This run uses the IHP SG13G2 PDK with a modified .lib file. The gates' delay, capacitance and power values were changed, so the results differ from those of the original IHP SG13G2. The other PDK files (.lef, .gds, wire RC) are unchanged.

===== config.mk =====
export PLATFORM = ihp-sg13g2
export DESIGN_NAME = shift_mix_stage
export DESIGN_NICKNAME = d
export VERILOG_FILES = /design/src/rtl/shift_mix_stage.sv
export SDC_FILE = /design/constraint.sdc
export NUM_CORES = 1
export LEC_CHECK = 0
export ABC_CLOCK_PERIOD_IN_PS = 1300
export BUFFER_PORTS_ARGS = -buffer_cell sg13g2_buf_2
export CORE_MARGIN = 20
export CORE_UTILIZATION = 54
export CTS_BUF_LIST = sg13g2_buf_8
export DETAILED_ROUTE_END_ITERATION = 12
export LIB_FILES = /design/modified/sg13g2_stdcell_typ_1p20V_25C.lib
export PLACE_DENSITY = 0.88
export SLEW_MARGIN = 30
export SYNTH_ARGS = -nofsm -noshare
export SYNTH_HDL_FRONTEND = slang
export SYNTH_SLANG_ARGS = --single-unit

===== constraint.sdc =====
create_clock -name clk_i -period 1.3 [get_ports clk_i]
set_input_delay 0.065 -clock clk_i [delete_from_list [all_inputs] [get_ports clk_i]]
set_output_delay 0.065 -clock clk_i [all_outputs]
set_load 0.01 [all_outputs]

===== src/rtl/shift_mix_stage.sv =====
// ============================================================================
//  Module      : shift_mix_stage
//  Description : AES round stage following SubBytes. Applies ShiftRows and
//                MixColumns (ShiftRows only on the final round) to a 128-bit
//                state and holds results in a 2-entry valid/ready buffer.
//  Revision    : 1.0 - initial release
// ============================================================================
`default_nettype none

module shift_mix_stage #(
    parameter int DEPTH = 2
) (
    input  logic         clk_i,
    input  logic         rst_ni,
    input  logic         in_valid_i,
    output logic         in_ready_o,
    input  logic [127:0] state_i,
    input  logic         final_i,
    output logic         out_valid_o,
    input  logic         out_ready_i,
    output logic [127:0] state_o,
    output logic         final_o
);

    // Buffer occupancy limit; the pointer logic below assumes two entries.
    localparam logic [1:0] c_depth = 2'(DEPTH);

    // Multiply by x in GF(2^8), reduction polynomial 0x11B.
    function automatic logic [7:0] xtime(input logic [7:0] a);
        return {a[6:0], 1'b0} ^ (a[7] ? 8'h1b : 8'h00);
    endfunction

    // Multiply by {03} = xtime(a) ^ a.
    function automatic logic [7:0] mul3(input logic [7:0] a);
        return xtime(a) ^ a;
    endfunction

    // ------------------------------------------------------------------------
    // Transform datapath (purely combinational on the input state)
    // ------------------------------------------------------------------------
    logic [127:0] w_sr;        // ShiftRows result
    logic [127:0] w_mc;        // MixColumns applied to w_sr
    logic [127:0] w_result;    // value written into the buffer

    // Byte n lives at [127-8n -: 8] with row n%4 and column n/4. ShiftRows
    // fetches the destination byte (r,c) from source column (c+r)%4.
    genvar gc, gr;
    generate
        for (gc = 0; gc < 4; gc++) begin : g_col
            for (gr = 0; gr < 4; gr++) begin : g_row
                assign w_sr[127-8*(4*gc+gr) -: 8] =
                    state_i[127-8*(4*((gc+gr)%4)+gr) -: 8];
            end

            logic [7:0] w_t0;
            logic [7:0] w_t1;
            logic [7:0] w_t2;
            logic [7:0] w_t3;

            assign w_t0 = w_sr[127-32*gc -: 8];
            assign w_t1 = w_sr[119-32*gc -: 8];
            assign w_t2 = w_sr[111-32*gc -: 8];
            assign w_t3 = w_sr[103-32*gc -: 8];

            // Fixed MixColumns matrix rows (2 3 1 1) rotated per output byte.
            assign w_mc[127-32*gc -: 8] = xtime(w_t0) ^ mul3(w_t1) ^ w_t2 ^ w_t3;
            assign w_mc[119-32*gc -: 8] = w_t0 ^ xtime(w_t1) ^ mul3(w_t2) ^ w_t3;
            assign w_mc[111-32*gc -: 8] = w_t0 ^ w_t1 ^ xtime(w_t2) ^ mul3(w_t3);
            assign w_mc[103-32*gc -: 8] = mul3(w_t0) ^ w_t1 ^ w_t2 ^ xtime(w_t3);
        end
    endgenerate

    // Final round bypasses MixColumns.
    assign w_result = final_i ? w_sr : w_mc;

    // ------------------------------------------------------------------------
    // Two-entry output buffer
    // ------------------------------------------------------------------------
    logic [127:0] r_entry_state [2];
    logic         r_entry_final [2];
    logic         r_head;
    logic         r_tail;
    logic [1:0]   r_count;

    logic         w_push;
    logic         w_pop;

    // Ready depends only on registered occupancy, so downstream ready never
    // reaches upstream combinationally.
    assign in_ready_o  = (r_count < c_depth);
    assign out_valid_o = (r_count != 2'd0);
    assign w_push      = in_valid_i && in_ready_o;
    assign w_pop       = out_valid_o && out_ready_i;

    // Entry storage: write the transformed state into the tail slot on push.
    generate
        for (genvar gi = 0; gi < 2; gi++) begin : g_entry
            always_ff @(posedge clk_i or negedge rst_ni) begin
                if (!rst_ni) begin
                    r_entry_state[gi] <= '0;
                    r_entry_final[gi] <= 1'b0;
                end else if (w_push && (r_tail == 1'(gi))) begin
                    r_entry_state[gi] <= w_result;
                    r_entry_final[gi] <= final_i;
                end
            end
        end
    endgenerate

    // Pointer maintenance; 1-bit pointers wrap naturally from 1 to 0.
    always_ff @(posedge clk_i or negedge rst_ni) begin
        if (!rst_ni) begin
            r_head <= 1'b0;
            r_tail <= 1'b0;
        end else begin
            if (w_push) begin
                r_tail <= ~r_tail;
            end
            if (w_pop) begin
                r_head <= ~r_head;
            end
        end
    end

    // Occupancy counter; simultaneous push and pop leaves it unchanged.
    always_ff @(posedge clk_i or negedge rst_ni) begin
        if (!rst_ni) begin
            r_count <= 2'd0;
        end else begin
            case ({w_push, w_pop})
                2'b10:   r_count <= r_count + 2'd1;
                2'b01:   r_count <= r_count - 2'd1;
                default: r_count <= r_count;
            endcase
        end
    end

    // Head entry drives the outputs directly from registers.
    assign state_o = r_entry_state[r_head];
    assign final_o = r_entry_final[r_head];

endmodule

`default_nettype wire


===== ihp-sg13g2_excerpts/config.mk =====
# Excerpt of ihp-sg13g2/config.mk
# A value set with ?= is a default, which the design's own settings replace.
export DONT_USE_CELLS += \
sg13g2_lgcp_1 \
sg13g2_sighold \
sg13g2_slgcp_1 \
sg13g2_dfrbp_2
export IO_PLACER_V ?= Metal2
export IO_PLACER_H ?= Metal3
export CORE_MARGIN ?= 17.5
export PLACE_DENSITY ?= 0.65
export MIN_ROUTING_LAYER    ?= Metal2
export MAX_ROUTING_LAYER    ?= Metal5

===== ihp-sg13g2_excerpts/tech.lef =====
# Excerpt of ihp-sg13g2/lef/sg13g2_tech.lef
LAYER Metal1
  TYPE ROUTING ;
  DIRECTION HORIZONTAL ;
  PITCH 0.42 ;
  WIDTH 0.16 ;
END Metal1
LAYER Metal2
  TYPE ROUTING ;
  DIRECTION VERTICAL ;
  PITCH 0.48 ;
  WIDTH 0.20 ;
END Metal2
LAYER Metal3
  TYPE ROUTING ;
  DIRECTION HORIZONTAL ;
  PITCH 0.42 ;
  WIDTH 0.20 ;
END Metal3
LAYER Metal4
  TYPE ROUTING ;
  DIRECTION VERTICAL ;
  PITCH 0.48 ;
  WIDTH 0.20 ;
END Metal4
LAYER Metal5
  TYPE ROUTING ;
  DIRECTION HORIZONTAL ;
  PITCH 0.42 ;
  WIDTH 0.20 ;
END Metal5
# Excerpt of ihp-sg13g2/lef/sg13g2_stdcell.lef
SITE CoreSite
  CLASS CORE ;
  SIZE 0.48 BY 3.78 ;
END CoreSite

===== ihp-sg13g2_excerpts/setRC.tcl =====
# Excerpt of ihp-sg13g2/setRC.tcl
# kohm/um and pF/um, for estimates until the routed wires are extracted.
set_layer_rc -layer Metal2 -resistance 2.53519E-03 -capacitance 1.69121E-04
set_layer_rc -layer Metal3 -resistance 1.54329E-03 -capacitance 1.82832E-04
set_layer_rc -layer Metal4 -resistance 6.31424E-04 -capacitance 1.66454E-04
set_layer_rc -layer Metal5 -resistance 6.84051E-04 -capacitance 8.57431E-05
set_wire_rc -signal -resistance 2.07259E-03 -capacitance 1.73072E-04
set_wire_rc -clock -resistance 2.48603E-03 -capacitance 1.44812E-04

===== ihp-sg13g2_excerpts/modified/cells.lib =====
/* modified .lib (not the original values) */
/* An excerpt, not the whole library; the values are the modified ones that the flow read. Cells:
   for some kinds of gate, the type with the most total area after synthesis of the first run. Some
   cells of the worst setup path after synthesis of the first run are included. Delay tables are
   given for some arcs of that path, cut to the rows and columns near its slews and loads. Further
   tables are examples, with their first few index points only. Other cells, attributes and tables
   are omitted. */
/* /design/modified/sg13g2_stdcell_typ_1p20V_25C.lib (modified) */
library (sg13g2_stdcell_typ_1p20V_25C) {
  delay_model : table_lookup;
  capacitive_load_unit (1,pf);
  leakage_power_unit : "1pW";
  time_unit : "1ns";
  voltage_unit : "1V";
  nom_voltage : 1.2;
  power_lut_template (POWER_7x7ds1) {
    variable_1 : input_transition_time;
    variable_2 : total_output_net_capacitance;
  }
  lu_table_template (TIMING_DELAY_7x7ds1) {
    variable_1 : input_net_transition;
    variable_2 : total_output_net_capacitance;
  }
  power_lut_template (passive_POWER_7x1ds1) {
    variable_1 : input_transition_time;
  }
  cell (sg13g2_a21oi_1) {
    area : 9.072;
    cell_leakage_power : 73.2653;
    pin (Y) {
      direction : "output";
      function : "!((A1*A2)+B1)";
      timing () {
        related_pin : "A1";
        timing_sense : negative_unate;
        timing_type : combinational;
        cell_rise (TIMING_DELAY_7x7ds1) {
          index_1 ("0.0186, 0.0966, 0.174");
          index_2 ("0.001, 0.0234, 0.039");
          values ( \
            "0.0619215, 0.235888, 0.354732", \
            "0.0958951, 0.278734, 0.398137", \
            "0.114492, 0.314757, 0.435679" \
          );
        }
      }
      internal_power () {
        related_pin : "B1";
        rise_power (POWER_7x7ds1) {
          index_1 ("0.0186, 0.0966");
          index_2 ("0.001, 0.0234");
          values ( \
            "0.00176382, 0.00211574", \
            "0.00171707, 0.00192001" \
          );
        }
      }
    }
    pin (A1) {
      direction : "input";
      capacitance : 0.00268239;
    }
    pin (A2) {
      direction : "input";
      capacitance : 0.00271405;
    }
    pin (B1) {
      direction : "input";
      capacitance : 0.00256168;
    }
  }
  cell (sg13g2_buf_1) {
    area : 7.2576;
    cell_leakage_power : 70.6029;
    pin (X) {
      direction : "output";
      function : "A";
    }
    pin (A) {
      direction : "input";
      capacitance : 0.0024671;
    }
  }
  cell (sg13g2_buf_2) {
    area : 9.072;
    pin (X) {
      direction : "output";
      function : "A";
      timing () {
        related_pin : "A";
        timing_sense : positive_unate;
        timing_type : combinational;
        cell_rise (TIMING_DELAY_7x7ds1) {
          index_1 ("0.0186, 0.0966");
          index_2 ("0.001, 0.0468, 0.078");
          values ( \
            "0.0611144, 0.13756, 0.185264", \
            "0.101924, 0.179548, 0.2272" \
          );
        }
      }
    }
    pin (A) {
      direction : "input";
      capacitance : 0.00285499;
    }
  }
  cell (sg13g2_dfrbpq_1) {
    area : 48.9888;
    cell_leakage_power : 270.573;
    pin (Q) {
      direction : "output";
      function : "IQ";
      timing () {
        related_pin : "CLK";
        timing_sense : non_unate;
        timing_type : rising_edge;
        cell_fall (TIMING_DELAY_7x7ds1) {
          index_1 ("0.0186, 0.0966, 0.174");
          index_2 ("0.001, 0.0234");
          values ( \
            "0.220628, 0.299039", \
            "0.274408, 0.353", \
            "0.310563, 0.389113" \
          );
        }
      }
    }
    pin (CLK) {
      direction : "input";
      capacitance : 0.00326822;
      internal_power () {
        rise_power (passive_POWER_7x1ds1) {
          index_1 ("0.0186, 0.0966, 0.174");
          values ( \
            "0.013919, 0.0134322, 0.0134655" \
          );
        }
      }
    }
    pin (D) {
      direction : "input";
      capacitance : 0.00167515;
    }
    pin (RESET_B) {
      direction : "input";
      capacitance : 0.00600226;
    }
    ff (IQ,IQN) {
      clear : "RESET_B'";
      clocked_on : "CLK";
      next_state : "D";
    }
  }
  cell (sg13g2_inv_1) {
    area : 5.4432;
    cell_leakage_power : 44.7323;
    pin (Y) {
      direction : "output";
      function : "!(A)";
      timing () {
        related_pin : "A";
        timing_sense : negative_unate;
        timing_type : combinational;
        cell_rise (TIMING_DELAY_7x7ds1) {
          index_1 ("0.0186, 0.0966");
          index_2 ("0.001, 0.0234");
          values ( \
            "0.0201534, 0.083199", \
            "0.0390367, 0.124831" \
          );
        }
      }
    }
    pin (A) {
      direction : "input";
      capacitance : 0.00352696;
    }
  }
  cell (sg13g2_mux2_1) {
    area : 18.144;
    cell_leakage_power : 157.657;
    pin (X) {
      direction : "output";
      function : "(!S*A0)+(S*A1)";
      timing () {
        related_pin : "A0";
        timing_sense : positive_unate;
        timing_type : combinational;
        cell_rise (TIMING_DELAY_7x7ds1) {
          index_1 ("0.0186, 0.0966, 0.174");
          index_2 ("0.001, 0.0234, 0.039");
          values ( \
            "0.103424, 0.195873, 0.253983", \
            "0.149915, 0.242799, 0.301036", \
            "0.181552, 0.275605, 0.334029" \
          );
        }
      }
    }
    pin (A0) {
      direction : "input";
      capacitance : 0.00286397;
    }
    pin (A1) {
      direction : "input";
      capacitance : 0.00297115;
    }
    pin (S) {
      direction : "input";
      capacitance : 0.00520182;
    }
  }
  cell (sg13g2_nand2_1) {
    area : 7.2576;
    cell_leakage_power : 39.8103;
    pin (Y) {
      direction : "output";
      function : "!(A*B)";
    }
    pin (A) {
      direction : "input";
      capacitance : 0.00277049;
    }
    pin (B) {
      direction : "input";
      capacitance : 0.002859;
    }
  }
  cell (sg13g2_nand3_1) {
    area : 9.072;
    pin (Y) {
      direction : "output";
      function : "!(A*B*C)";
      timing () {
        related_pin : "C";
        timing_sense : negative_unate;
        timing_type : combinational;
        cell_fall (TIMING_DELAY_7x7ds1) {
          index_1 ("0.0186, 0.0966");
          index_2 ("0.001, 0.0234");
          values ( \
            "0.0468639, 0.157861", \
            "0.0679722, 0.183486" \
          );
        }
      }
    }
    pin (A) {
      direction : "input";
      capacitance : 0.00276458;
    }
    pin (B) {
      direction : "input";
      capacitance : 0.00288911;
    }
    pin (C) {
      direction : "input";
      capacitance : 0.00286;
    }
  }
  cell (sg13g2_nor2b_1) {
    area : 9.072;
    pin (Y) {
      direction : "output";
      function : "!(A+!B_N)";
      timing () {
        related_pin : "A";
        timing_sense : negative_unate;
        timing_type : combinational;
        cell_rise (TIMING_DELAY_7x7ds1) {
          index_1 ("0.0186, 0.0966");
          index_2 ("0.001, 0.0234");
          values ( \
            "0.0370881, 0.176492", \
            "0.0611668, 0.213528" \
          );
        }
      }
    }
    pin (A) {
      direction : "input";
      capacitance : 0.00377129;
    }
    pin (B_N) {
      direction : "input";
      capacitance : 0.00292305;
    }
  }
  cell (sg13g2_nor3_1) {
    area : 9.072;
    cell_leakage_power : 37.0828;
    pin (Y) {
      direction : "output";
      function : "!(A+B+C)";
    }
    pin (A) {
      direction : "input";
      capacitance : 0.00388416;
    }
    pin (B) {
      direction : "input";
      capacitance : 0.00389872;
    }
    pin (C) {
      direction : "input";
      capacitance : 0.0037394;
    }
  }
  cell (sg13g2_o21ai_1) {
    area : 9.072;
    cell_leakage_power : 100.046;
    pin (Y) {
      direction : "output";
      function : "!((A1+A2)*B1)";
      timing () {
        related_pin : "A2";
        timing_sense : negative_unate;
        timing_type : combinational;
        cell_rise (TIMING_DELAY_7x7ds1) {
          index_1 ("0.0186, 0.0966");
          index_2 ("0.001, 0.0234");
          values ( \
            "0.0818773, 0.30291", \
            "0.123056, 0.352789" \
          );
        }
      }
    }
    pin (A1) {
      direction : "input";
      capacitance : 0.00421444;
    }
    pin (A2) {
      direction : "input";
      capacitance : 0.00417575;
    }
    pin (B1) {
      direction : "input";
      capacitance : 0.00401204;
    }
  }
  cell (sg13g2_or3_1) {
    area : 12.7008;
    cell_leakage_power : 92.6615;
    pin (X) {
      direction : "output";
      function : "(A+B+C)";
      timing () {
        related_pin : "A";
        timing_sense : positive_unate;
        timing_type : combinational;
        cell_rise (TIMING_DELAY_7x7ds1) {
          index_1 ("0.0186, 0.0966");
          index_2 ("0.001, 0.0234, 0.039");
          values ( \
            "0.0774677, 0.158636, 0.211088", \
            "0.12653, 0.208172, 0.260576" \
          );
        }
      }
    }
    pin (A) {
      direction : "input";
      capacitance : 0.00316496;
    }
    pin (B) {
      direction : "input";
      capacitance : 0.00308371;
    }
    pin (C) {
      direction : "input";
      capacitance : 0.00293176;
    }
  }
  cell (sg13g2_xnor2_1) {
    area : 14.5152;
    cell_leakage_power : 93.4882;
    pin (Y) {
      direction : "output";
      function : "!(A^B)";
      timing () {
        related_pin : "A";
        timing_sense : non_unate;
        timing_type : combinational;
        cell_rise (TIMING_DELAY_7x7ds1) {
          index_1 ("0.0186, 0.0966");
          index_2 ("0.001, 0.0234");
          values ( \
            "0.0614676, 0.210649", \
            "0.0925897, 0.246999" \
          );
        }
      }
      internal_power () {
        related_pin : "B";
        rise_power (POWER_7x7ds1) {
          index_1 ("0.0186, 0.0966, 0.174");
          index_2 ("0.001, 0.0234, 0.039");
          values ( \
            "0.00676146, 0.00673336, 0.00657996", \
            "0.00647485, 0.00660885, 0.00657629", \
            "0.00647959, 0.0066207, 0.00657396" \
          );
        }
      }
    }
    pin (A) {
      direction : "input";
      capacitance : 0.00680237;
    }
    pin (B) {
      direction : "input";
      capacitance : 0.00615686;
    }
  }
}

# results with the modified .lib
* Use of the excerpt's cells after synthesis of the first run
** Cells by type
- dfrbpq_1 :: count 262, total area 12835.1 sq um
- xnor2_1 :: count 340, total area 4935.2 sq um
- a21oi_1 :: count 258, total area 2340.6 sq um
- mux2_1 :: count 129, total area 2340.6 sq um
- o21ai_1 :: count 257, total area 2331.5 sq um
- buf_1 :: count 178, total area 1291.9 sq um
- nor3_1 :: count 130, total area 1179.4 sq um
- nand2_1 :: count 133, total area 965.3 sq um
- buf_2 :: count 77, total area 698.5 sq um
- nand3_1 :: count 9, total area 81.6 sq um
- or3_1 :: count 4, total area 50.8 sq um
- inv_1 :: count 4, total area 21.8 sq um
- nor2b_1 :: count 2, total area 18.1 sq um
- other types (6) :: count 241, total area 2610.9 sq um
- all cells :: count 2024, total area 31701.2 sq um

* Cell delays on the worst setup path before layout of the first run
OpenSTA, ideal clock, no wires.
** Launch
- Path kind :: register to register
- Launch clock arrival :: 0.0000 ns
** Arcs
- dfrbpq_1 :: pins CLK -> Q, edges rise -> fall, input slew 0.0000 ns, fanout 1, load capacitance 0.0028 pF, arc delay 0.2141 ns
- buf_2 :: pins A -> X, edges fall -> fall, input slew 0.0281 ns, fanout 6, load capacitance 0.0182 pF, arc delay 0.0966 ns
- nor2b_1 :: pins A -> Y, edges fall -> rise, input slew 0.0445 ns, fanout 1, load capacitance 0.0029 pF, arc delay 0.0573 ns
- buf_2 :: pins A -> X, edges rise -> rise, input slew 0.0504 ns, fanout 6, load capacitance 0.0214 pF, arc delay 0.1120 ns
- nand3_1 :: pins C -> Y, edges rise -> fall, input slew 0.0604 ns, fanout 1, load capacitance 0.0024 pF, arc delay 0.0654 ns
- buf_1 :: pins A -> X, edges fall -> fall, input slew 0.0434 ns, fanout 4, load capacitance 0.0105 pF, arc delay 0.0945 ns
- buf_2 :: pins A -> X, edges fall -> fall, input slew 0.0464 ns, fanout 10, load capacitance 0.0358 pF, arc delay 0.1320 ns
- buf_2 :: pins A -> X, edges fall -> fall, input slew 0.0725 ns, fanout 10, load capacitance 0.0394 pF, arc delay 0.1510 ns
- o21ai_1 :: pins A2 -> Y, edges fall -> rise, input slew 0.0784 ns, fanout 1, load capacitance 0.0017 pF, arc delay 0.1202 ns
** At the end point
- Arrival time :: 1.0432 ns
- Data required time :: 1.1031 ns
- Path slack :: 0.0599 ns

# results with the modified .lib
==> flow_summary.ini, run 1 <==
[finish]
utilization_pct = 75.0
nets = 2630
diodes = 0
drive_above_1_share_pct = 35.9
area_delta_synth_final_pct = 36.3

[place]
place_ws_ns = -0.159
dp.final_hpwl_um = 65200
gp_congestion = 0.575
io_buffers = 263

[critical_path]
setup.worst_path.start_class = register
required_ns = 1.37
reg2reg_to = r_entry_state[240]
r2r.worst_path.cells = 8
rrSetupSlack_ns = -0.19
r2r-start = r_count[1]
path_class = reg -> reg
crit_arrival_ns = 1.57
end_kind = register
crit_path_max_fanout = 8

[routing]
drtIter0Drc = 2254
dr_wl_metal4_um = 16400
wl_per_cell_um = 41.7
drc = 0
metal2_length_um = 46700
wl_metal3_um = 40600
routed-via-count = 19074
post_drt_via_cell_ratio = 7.62
wirelength_um = 104000
dr.pass1.iters = 5
antenna_left = 0

[grt]
grt-ovfl-total = 0
grt_usage_pct = 13.4
grt_pass1_vias = 16708
grt_max_degree = 9
grt_first_pass_wirelength_um = 126000
antenna_found_initial = 0

[clocking]
clk_pin_slew_worst_paths_ns = 0.05
cts_tree = done
clock_sinks = 262
clock_latency_ns = 0.34
cts_buffers = 42
cts-root-buf = buf_8
htree_levels = 3
clockBufferDepth = 3

[die]
die_w_um = 282
die_y_um = 282
die_area_sq_mm = 0.0797
core_area_sq_mm = 0.0576
ios = 264
start_util_pct = 55.0
row_count = 63
tap_cells = 0

[pwr]
leakage_uw = 0.692
max-vdd-ir-drop_uv = 24200
fin_total_pwr_uw = 46300
p_per_area_mw_per_mm2 = 1070

[worst_hold_path]
holdCritPathClass = in -> reg
hold_depth = 5
hp-start = state_i[100]
min_to = r_entry_state[68]

[timing]
rsz0062_at_grt = true
drv_slew = 0
hold_ws_ns = 0.108
worst_slew_pin_slew_ns = 0.401
fin_crit_sh_pct = 115
layout_min_cycle_time_ns = 1.49
clock_skew_ns = 0.0196
max_freq_ghz = 0.670
fin_setup_tns_ns = -18.54
drv_fanout = 0
setup_viol = 317
layout_setup_ws_ns = -0.193
max_slew_margin_pct = 84.0
final-hold-violation-count = 0

[flow_run]
maxCapViolCount = 0

[synthesis]
syn_area_per_cell_sq_um = 15.7
syn-num-nets = 2157
ys_types = 19
synth-seq-cells = 262
synth_cells = 2024
yosys_warnings = 1
syn_area_sq_mm = 0.0317
yosysSeqAreaShare_pct = 40.5
synth_flop_cell = dfrbpq_1

[status]
status = complete, but fails checks
violations = negative setup slack
-- cells in the final DEF (no fill, tap or decap), drive strengths merged --
| master | synthesis | layout |
|---|---|---|
| nand2b | 2 | 2 |
| a21oi | 258 | 258 |
| xnor2 | 340 | 340 |
| nand2 | 133 | 133 |
| inv | 4 | 6 |
| nor3 | 130 | 130 |
| dfrbpq | 262 | 262 |
| dlygate4sd3 | 0 | 1 |
| or3 | 4 | 4 |
| mux2 | 129 | 129 |
| buf | 262 | 739 |
| nand3b | 1 | 1 |
| xor2 | 102 | 102 |
| nor2b | 2 | 2 |
| nor2 | 129 | 129 |
| nand3 | 9 | 9 |
| o21ai | 257 | 257 |
-- routing by layer --
metal   track usage [%]  vias up  part of all wire, %
Metal1                -     7889                    -
Metal2             34.0     9076                   45
Metal3             20.0     2029                   39
Metal4             1.51       80                   16
Metal5                0        -                 0.62
-- what timing repair did --
action / in CTS / in global routing
hold buffers: 1 / 0
endpoints found under the hold margin: 2 / 0
setup buffers: 14 / 47
resized for setup: 167 / 526
pin swaps: 20 / 117
endpoints found under the setup margin: 328 / 369
-- per-stage QoR --
| step | instances | instance area, sq um |
|---|---|---|
| global route | 2504 | 43200 |
| CTS | 2460 | 38500 |
| global placement | 2394 | 35900 |
| finish | 2504 | 43200 |
| floorplan | 2024 | 31700 |
| detailed placement | 2394 | 35900 |
-- worst max-delay path, stage by stage, from the launching register on --
cell and delay, ns:
dfrbpq_2 0.29, buf_8 0.10, nor2b_2 0.08, nand3_1 0.10
buf_2 0.13, buf_16 0.10, buf_8 0.10, buf_2 0.11
o21ai_1 0.23
-- area by class of cell --
class | count | area [sq um]
multi-input cells | 1496 | 18300
fillers | 1995 | 14400
flip-flops and latches | 262 | 12800
repair buffers | 691 | 10900
clock buffers | 49 | 1160
inverters | 4 | 23.6
clock inverters | 2 | 10.9
-- state kept, by name, summed over array words and instances (netlist names) --
register / cells
r_head: 1
r_tail: 1
r_count: 2
r_entry_final: 2
r_entry_state: 256
-- worst max path at each step --
stage,start,end,slack (ns),cells after the start
4_1_cts,r_head,state_o[120],-0.12,5
2_1_floorplan,r_count[1],r_entry_state[223],0.06,8
3_3_place_gp,r_tail,r_entry_state[12],-0.04,5
6_report,r_count[1],r_entry_state[240],-0.19,8
5_1_grt,r_count[1],r_entry_state[79],-0.26,8
3_5_place_dp,r_tail,r_entry_state[96],-0.16,7
-- Yosys cell counts (5+ instances only) --
cell      number  area, sq um
nor3_1       130         1180
buf_4          5         72.6
nor2_1       129          936
dfrbpq_1     262        12800
buf_1        178         1290
nand3_1        9         81.6
mux2_1       129         2340
nand2_1      133          965
buf_2         77          699
a21oi_1      258         2340
o21ai_1      257         2330
xnor2_1      340         4940
xor2_1       102         1480
-- logic make-up (layout without fill, tap and decap cells) --
group / count (synthesis) / after routing / share of synthesized area (%)
compound gates: 515 / 515 / 14.7
xor+xnor: 442 / 442 / 20.2
simple gates: 410 / 410 / 10.3
buf+inv: 266 / 746 / 6.86
flops: 262 / 262 / 40.5
mux: 129 / 129 / 7.38
-- power breakdown --
group	internal, uW	switching (uW)
registers	20200	1750
logic	9130	10500
clock network	2310	2470
No activity file was read; power rests on OpenSTA's default activity.
==> inputs of run 2 (changes only) <==
Settings changed: ABC_CLOCK_PERIOD_IN_PS 1300 to 1600, CORE_ASPECT_RATIO set to 1.75, PLACE_DENSITY 0.88 to 0.85.
Clock period 1.3 ns to 1.6 ns, I/O delays scaled along.
# results with the modified .lib
==> run 2 against run 1 <==
Effect of this change:
- the run now ends clean
- critical path type is now reg -> out
- sequential share of layout area grew 6.0 points
- largest power group unchanged
- clock power shrank 21%
- total power shrank 30%
- sequential power shrank 21%
==> flow_summary.ini, run 2 (synthesized netlist as in run 1, its figures left out) <==
[status]
status = finished clean

[finish]
diodes = 0
largest_register_ffs = 256
area_delta_synth_final_pct = 13.5
utilization_pct = 62.0
final_cell_mix = xnor2_1 (340), buf_2 (316), dfrbpq_1 (260)
top_register = r_entry_state
reg_top3 = r_entry_state (256), r_count (2), r_entry_final (2)
final_common_cell = xnor2_1
drive_above_1_share_pct = 17.3
nets = 2514

[routing]
wl_per_cell_um = 33.9
routed-via-count = 16446
antenna_left = 0
drc = 0
dr.pass1.iters = 5
wirelength_um = 80900
drtIter0Drc = 1365
post_drt_via_cell_ratio = 6.89

[grt]
antenna_found_initial = 0
grt_first_pass_wirelength_um = 120000
grt-ovfl-total = 0
grt_usage_pct = 13.0
grt_pass1_vias = 16034
grt_max_degree = 9

[pwr]
switching_share_pct = 29.5
max-vdd-ir-drop_uv = 12800
internal_power_uw = 22700
clkPwrFrac_pct = 11.7
leakage_uw = 0.740
fin_total_pwr_uw = 32200
p_switching_uw = 9510
p_seq_share_pct = 54.0
p_per_area_mw_per_mm2 = 896
pwr-share-comb_pct = 34.4

[timing]
final-hold-violation-count = 0
worst_slew_pin_slew_ns = 0.505
setup_viol = 0
clock_skew_ns = 0.00974
drv_slew = 0
fin_crit_sh_pct = 94.4
drv_fanout = 0
max_slew_margin_pct = 79.9
layout_min_cycle_time_ns = 1.51
max_freq_ghz = 0.662
rsz0062_at_grt = true

[die]
die_area_sq_mm = 0.0805
ios = 264
core_area_sq_mm = 0.0581
die_y_um = 361
die_w_um = 223
tap_cells = 0
start_util_pct = 54.6
row_count = 84

[clocking]
cts_tree = done
clk_pin_slew_worst_paths_ns = 0.04
clockBufferDepth = 3
clock_sinks = 262
clock_latency_ns = 0.35
cts-root-buf = buf_8
htree_levels = 3
cts_buffers = 42
postCtsSetupBuffers = 0

[place]
dp.final_hpwl_um = 66100
io_buffers = 263
gp_congestion = 0.633

[worst_hold_path]
holdCritPathClass = in -> reg

[critical_path]
rrSetupSlack_ns = 0.11
setup.worst_path.start_class = register
crit_arrival_ns = 1.43
end_kind = primary output
crit_path_max_fanout = 7
required_ns = 1.52
path_class = reg -> out

[flow_run]
maxCapViolCount = 0
run 2: cell types whose count changed in the layout (fill, tap and decap cells not counted), moves of 62 or more:
cell	before	now
a21oi_1	77	258
a21oi_2	181	0
buf_16	97	1
nor2_1	44	129
nor2_2	85	0
buf_8	137	69
buf_1	154	216
run 2: power by group through the flow:
stage,Clock [uW],Combinational [uW],Sequential (uW)
3_3_place_gp,0,10600,17300
5_1_grt,3990,12100,17600
4_1_cts,3750,11000,17400
3_5_place_dp,0,10900,17500
2_1_floorplan,0,6780,17100
6_report,3760,11100,17400
run 2: worst paths after layout:
kind                                  start                 end  cells past startpoint
min reg2reg                r_entry_final[0]    r_entry_final[0]                      2
min                            state_i[114]   r_entry_state[18]                      5
max in group asynchronous            rst_ni  r_entry_state[155]                      5
min in group asynchronous            rst_ni  r_entry_state[240]                      2
max                                  r_head         state_o[47]                      5
max reg2reg                          r_tail  r_entry_state[246]                      6
run 2: layer usage:
metal,up-vias,routed length (um),GRT usage [%]
Metal1,7647,-,-
Metal2,7701,39300,32.7
Metal3,1077,33100,18.6
Metal4,21,8440,2.01
Metal5,-,71,0
run 2: layout make-up:
| cell class | count | area [sq um] |
|---|---|---|
| fill | 2898 | 22100 |
| multi-input combinational | 1496 | 16700 |
| sequential | 262 | 12800 |
| timing repair buffer | 575 | 5270 |
| clock buffer | 49 | 1160 |
| inverter | 4 | 21.8 |
| clock inverter | 1 | 7.26 |
run 2: worst max-delay path, stage by stage, from the launching register on:
cell      delay (ns)
dfrbpq_2        0.31
buf_8           0.12
buf_2           0.14
buf_4           0.17
mux2_1          0.25
buf_2           0.11
run 2: stage by stage:
stage / worst slack [ns] / area (sq um) / std cells / TNS [ns] / hold slack, ns
2_1_floorplan: 0.360 / 31700 / 2024 / 0 / 0.219
3_3_place_gp: 0.151 / 34700 / 2332 / 0 / 0.336
3_5_place_dp: -0.0440 / 34700 / 2336 / -0.174 / 0.341
4_1_cts: 0.00967 / 35900 / 2387 / 0 / 0.0736
5_1_grt: -0.0185 / 36000 / 2387 / -0.0511 / 0.0683
6_report: 0.0898 / 36000 / 2387 / 0 / 0.108
run 2: timing repair:
item,CTS,global route
setup endpoints to repair,58,59
endpoints found under the hold margin,2,0
gates resized for setup,12,18
hold buffers,1,0
==> inputs of run 3 (changes only) <==
Settings changed: CORE_MARGIN 20 to 25, CTS_CLUSTER_DIAMETER set to 40, MAX_ROUTING_LAYER set to Metal4.
# results with the modified .lib
==> run 3 against run 2 <==
Effect of this change:
- critical path depth up 3
- flip-flop and latch count unchanged
- non-clock buffer count up 2
- clock skew down 0.0024 ns
- hold slack worse by 0.014 ns
- sequential power about the same
- routed wire length up 1.8%
- global-route usage up 3.9 points
==> flow_summary.ini, run 3 (synthesized netlist as in run 1, its figures left out) <==
[grt]
grt-ovfl-total = 0
grt_pass1_vias = 16006
grt_usage_pct = 16.9
antenna_found_initial = 0
grt_max_degree = 9
grt_first_pass_wirelength_um = 121000

[clocking]
clockBufferDepth = 3
clock_sinks = 262
cts-root-buf = buf_8
clk_pin_slew_worst_paths_ns = 0.04
cts_buffers = 48
clock_latency_ns = 0.35
htree_levels = 3
cts_tree = done

[routing]
drtIter0Drc = 1402
drc = 0
dr.pass1.iters = 5
antenna_left = 0
post_drt_via_cell_ratio = 6.76
wl_per_cell_um = 34.2
routed-via-count = 16283
wirelength_um = 82300

[pwr]
p_switching_uw = 9720
switching_share_pct = 29.7
leakage_uw = 0.732
pwr-share-comb_pct = 34.3
p_per_area_mw_per_mm2 = 900
fin_total_pwr_uw = 32700
internal_power_uw = 23000
max-vdd-ir-drop_uv = 12800
p_seq_share_pct = 53.2
clkPwrFrac_pct = 12.5

[finish]
diodes = 0
final_cell_mix = xnor2_1 (340), buf_2 (325), dfrbpq_1 (259)
largest_register_ffs = 256
fin_area_sq_mm = 0.0363
drive_above_1_share_pct = 18.4
final_common_cell = xnor2_1
reg_top3 = r_entry_state (256), r_count (2), r_entry_final (2)
fin_cells = 2407
top_register = r_entry_state
n_fill_cell = 2873
area_delta_synth_final_pct = 14.6
nets = 2522

[die]
start_util_pct = 54.7
ios = 264
die_w_um = 233
core_area_sq_mm = 0.0579
row_count = 84
die_y_um = 371
die_area_sq_mm = 0.0864
tap_cells = 0

[timing]
layout_setup_ws_ns = 0.0880
max_slew_margin_pct = 83.3
drv_slew = 0
worst_slew_pin_slew_ns = 0.420
clock_skew_ns = 0.00733
rsz0062_at_grt = false
fin_crit_sh_pct = 94.5
max_freq_ghz = 0.661
drv_fanout = 0
setup_viol = 0
layout_min_cycle_time_ns = 1.51
final-hold-violation-count = 0

[critical_path]
max_stage_delay_ns = 0.31
crit_path_max_fanout = 8
path_class = reg -> reg
crit_top_cell = buf_1
crit_arrival_ns = 1.66
rrSetupSlack_ns = 0.09
setup.worst_path.start_class = register
crit_path_top_delay_cell = dfrbpq_2
end_kind = register
path_cells = nand3b_1, buf_1, buf_8, buf_1, buf_1, nor2_1, a21oi_1, o21ai_1
r2r.worst_path.cells = 8
required_ns = 1.75

[flow_run]
maxCapViolCount = 0

[place]
place_ws_ns = -0.0288
io_buffers = 263
placed_cells = 2334
dp.final_hpwl_um = 67600
dpl_cell_area_sq_mm = 0.0348
gp_congestion = 0.727

[worst_hold_path]
hold_depth = 3
holdCritPathClass = in -> reg

[status]
status = finished clean
## run 3: cell types whose count changed in the layout (fill, tap and decap cells not counted), sizes merged
| cell | before | now |
|---|---|---|
| inv | 5 | 20 |
| buf | 623 | 628 |
## run 3: cell type report
class | instances | area, sq um | share of cell area (%)
clock inverters | 16 | 123 | 0.340
clock buffers | 52 | 1230 | 3.38
repair buffers | 577 | 5410 | 14.9
multi-input cells | 1496 | 16700 | 46.0
flip-flops and latches | 262 | 12800 | 35.3
inverters | 4 | 21.8 | 0.0599
## run 3: repair_timing
action                                 in CTS  in global routing
setup buffers                               1                  3
pin swaps                                   1                  1
hold buffers                                1                  0
endpoints found under the hold margin       2                  0
resized for setup                          17                 16
setup endpoints to repair                  68                 82
## run 3: metal layers
layer	wire length, um	global-route usage (%)
Metal4	7690	2.03
Metal2	40500	30.9
Metal5	0	-
Metal3	34100	17.6
## run 3: power groups by stage
stage | combinational (uW) | sequential, uW | clock, uW
finish | 11200 | 17400 | 4070
floorplan | 6780 | 17100 | 0
global route | 12200 | 17600 | 4320
global placement | 10700 | 17400 | 0
CTS | 11200 | 17400 | 4070
detailed placement | 11000 | 17500 | 0
## run 3: path summary, 6_finish.rpt
check                                       from                  to
worst max-delay path                  r_count[1]    r_entry_state[2]
worst min-delay path                     final_i    r_entry_final[1]
worst max register to register        r_count[1]    r_entry_state[2]
worst min register to register  r_entry_final[0]    r_entry_final[0]
max in group asynchronous                 rst_ni  r_entry_state[208]
min in group asynchronous                 rst_ni  r_entry_state[198]
## run 3: metrics by stage
step	utilization (%)	hold slack (ns)	TNS, ns
global route	62.7	0.0679	0
floorplan	-	0.219	0
finish	62.7	0.0939	0
global placement	60.0	0.336	0
CTS	62.5	0.0384	-0.0190
detailed placement	60.0	0.330	-0.0517
## run 3: worst max-delay path, delay by kind of cell (launching register included)
kind	cells	cell delay (ns)
DFF	1	0.31
buffers and inverters	4	0.60
AOI/OAI and AO/OA	2	0.20
and+or+nand+nor	2	0.18
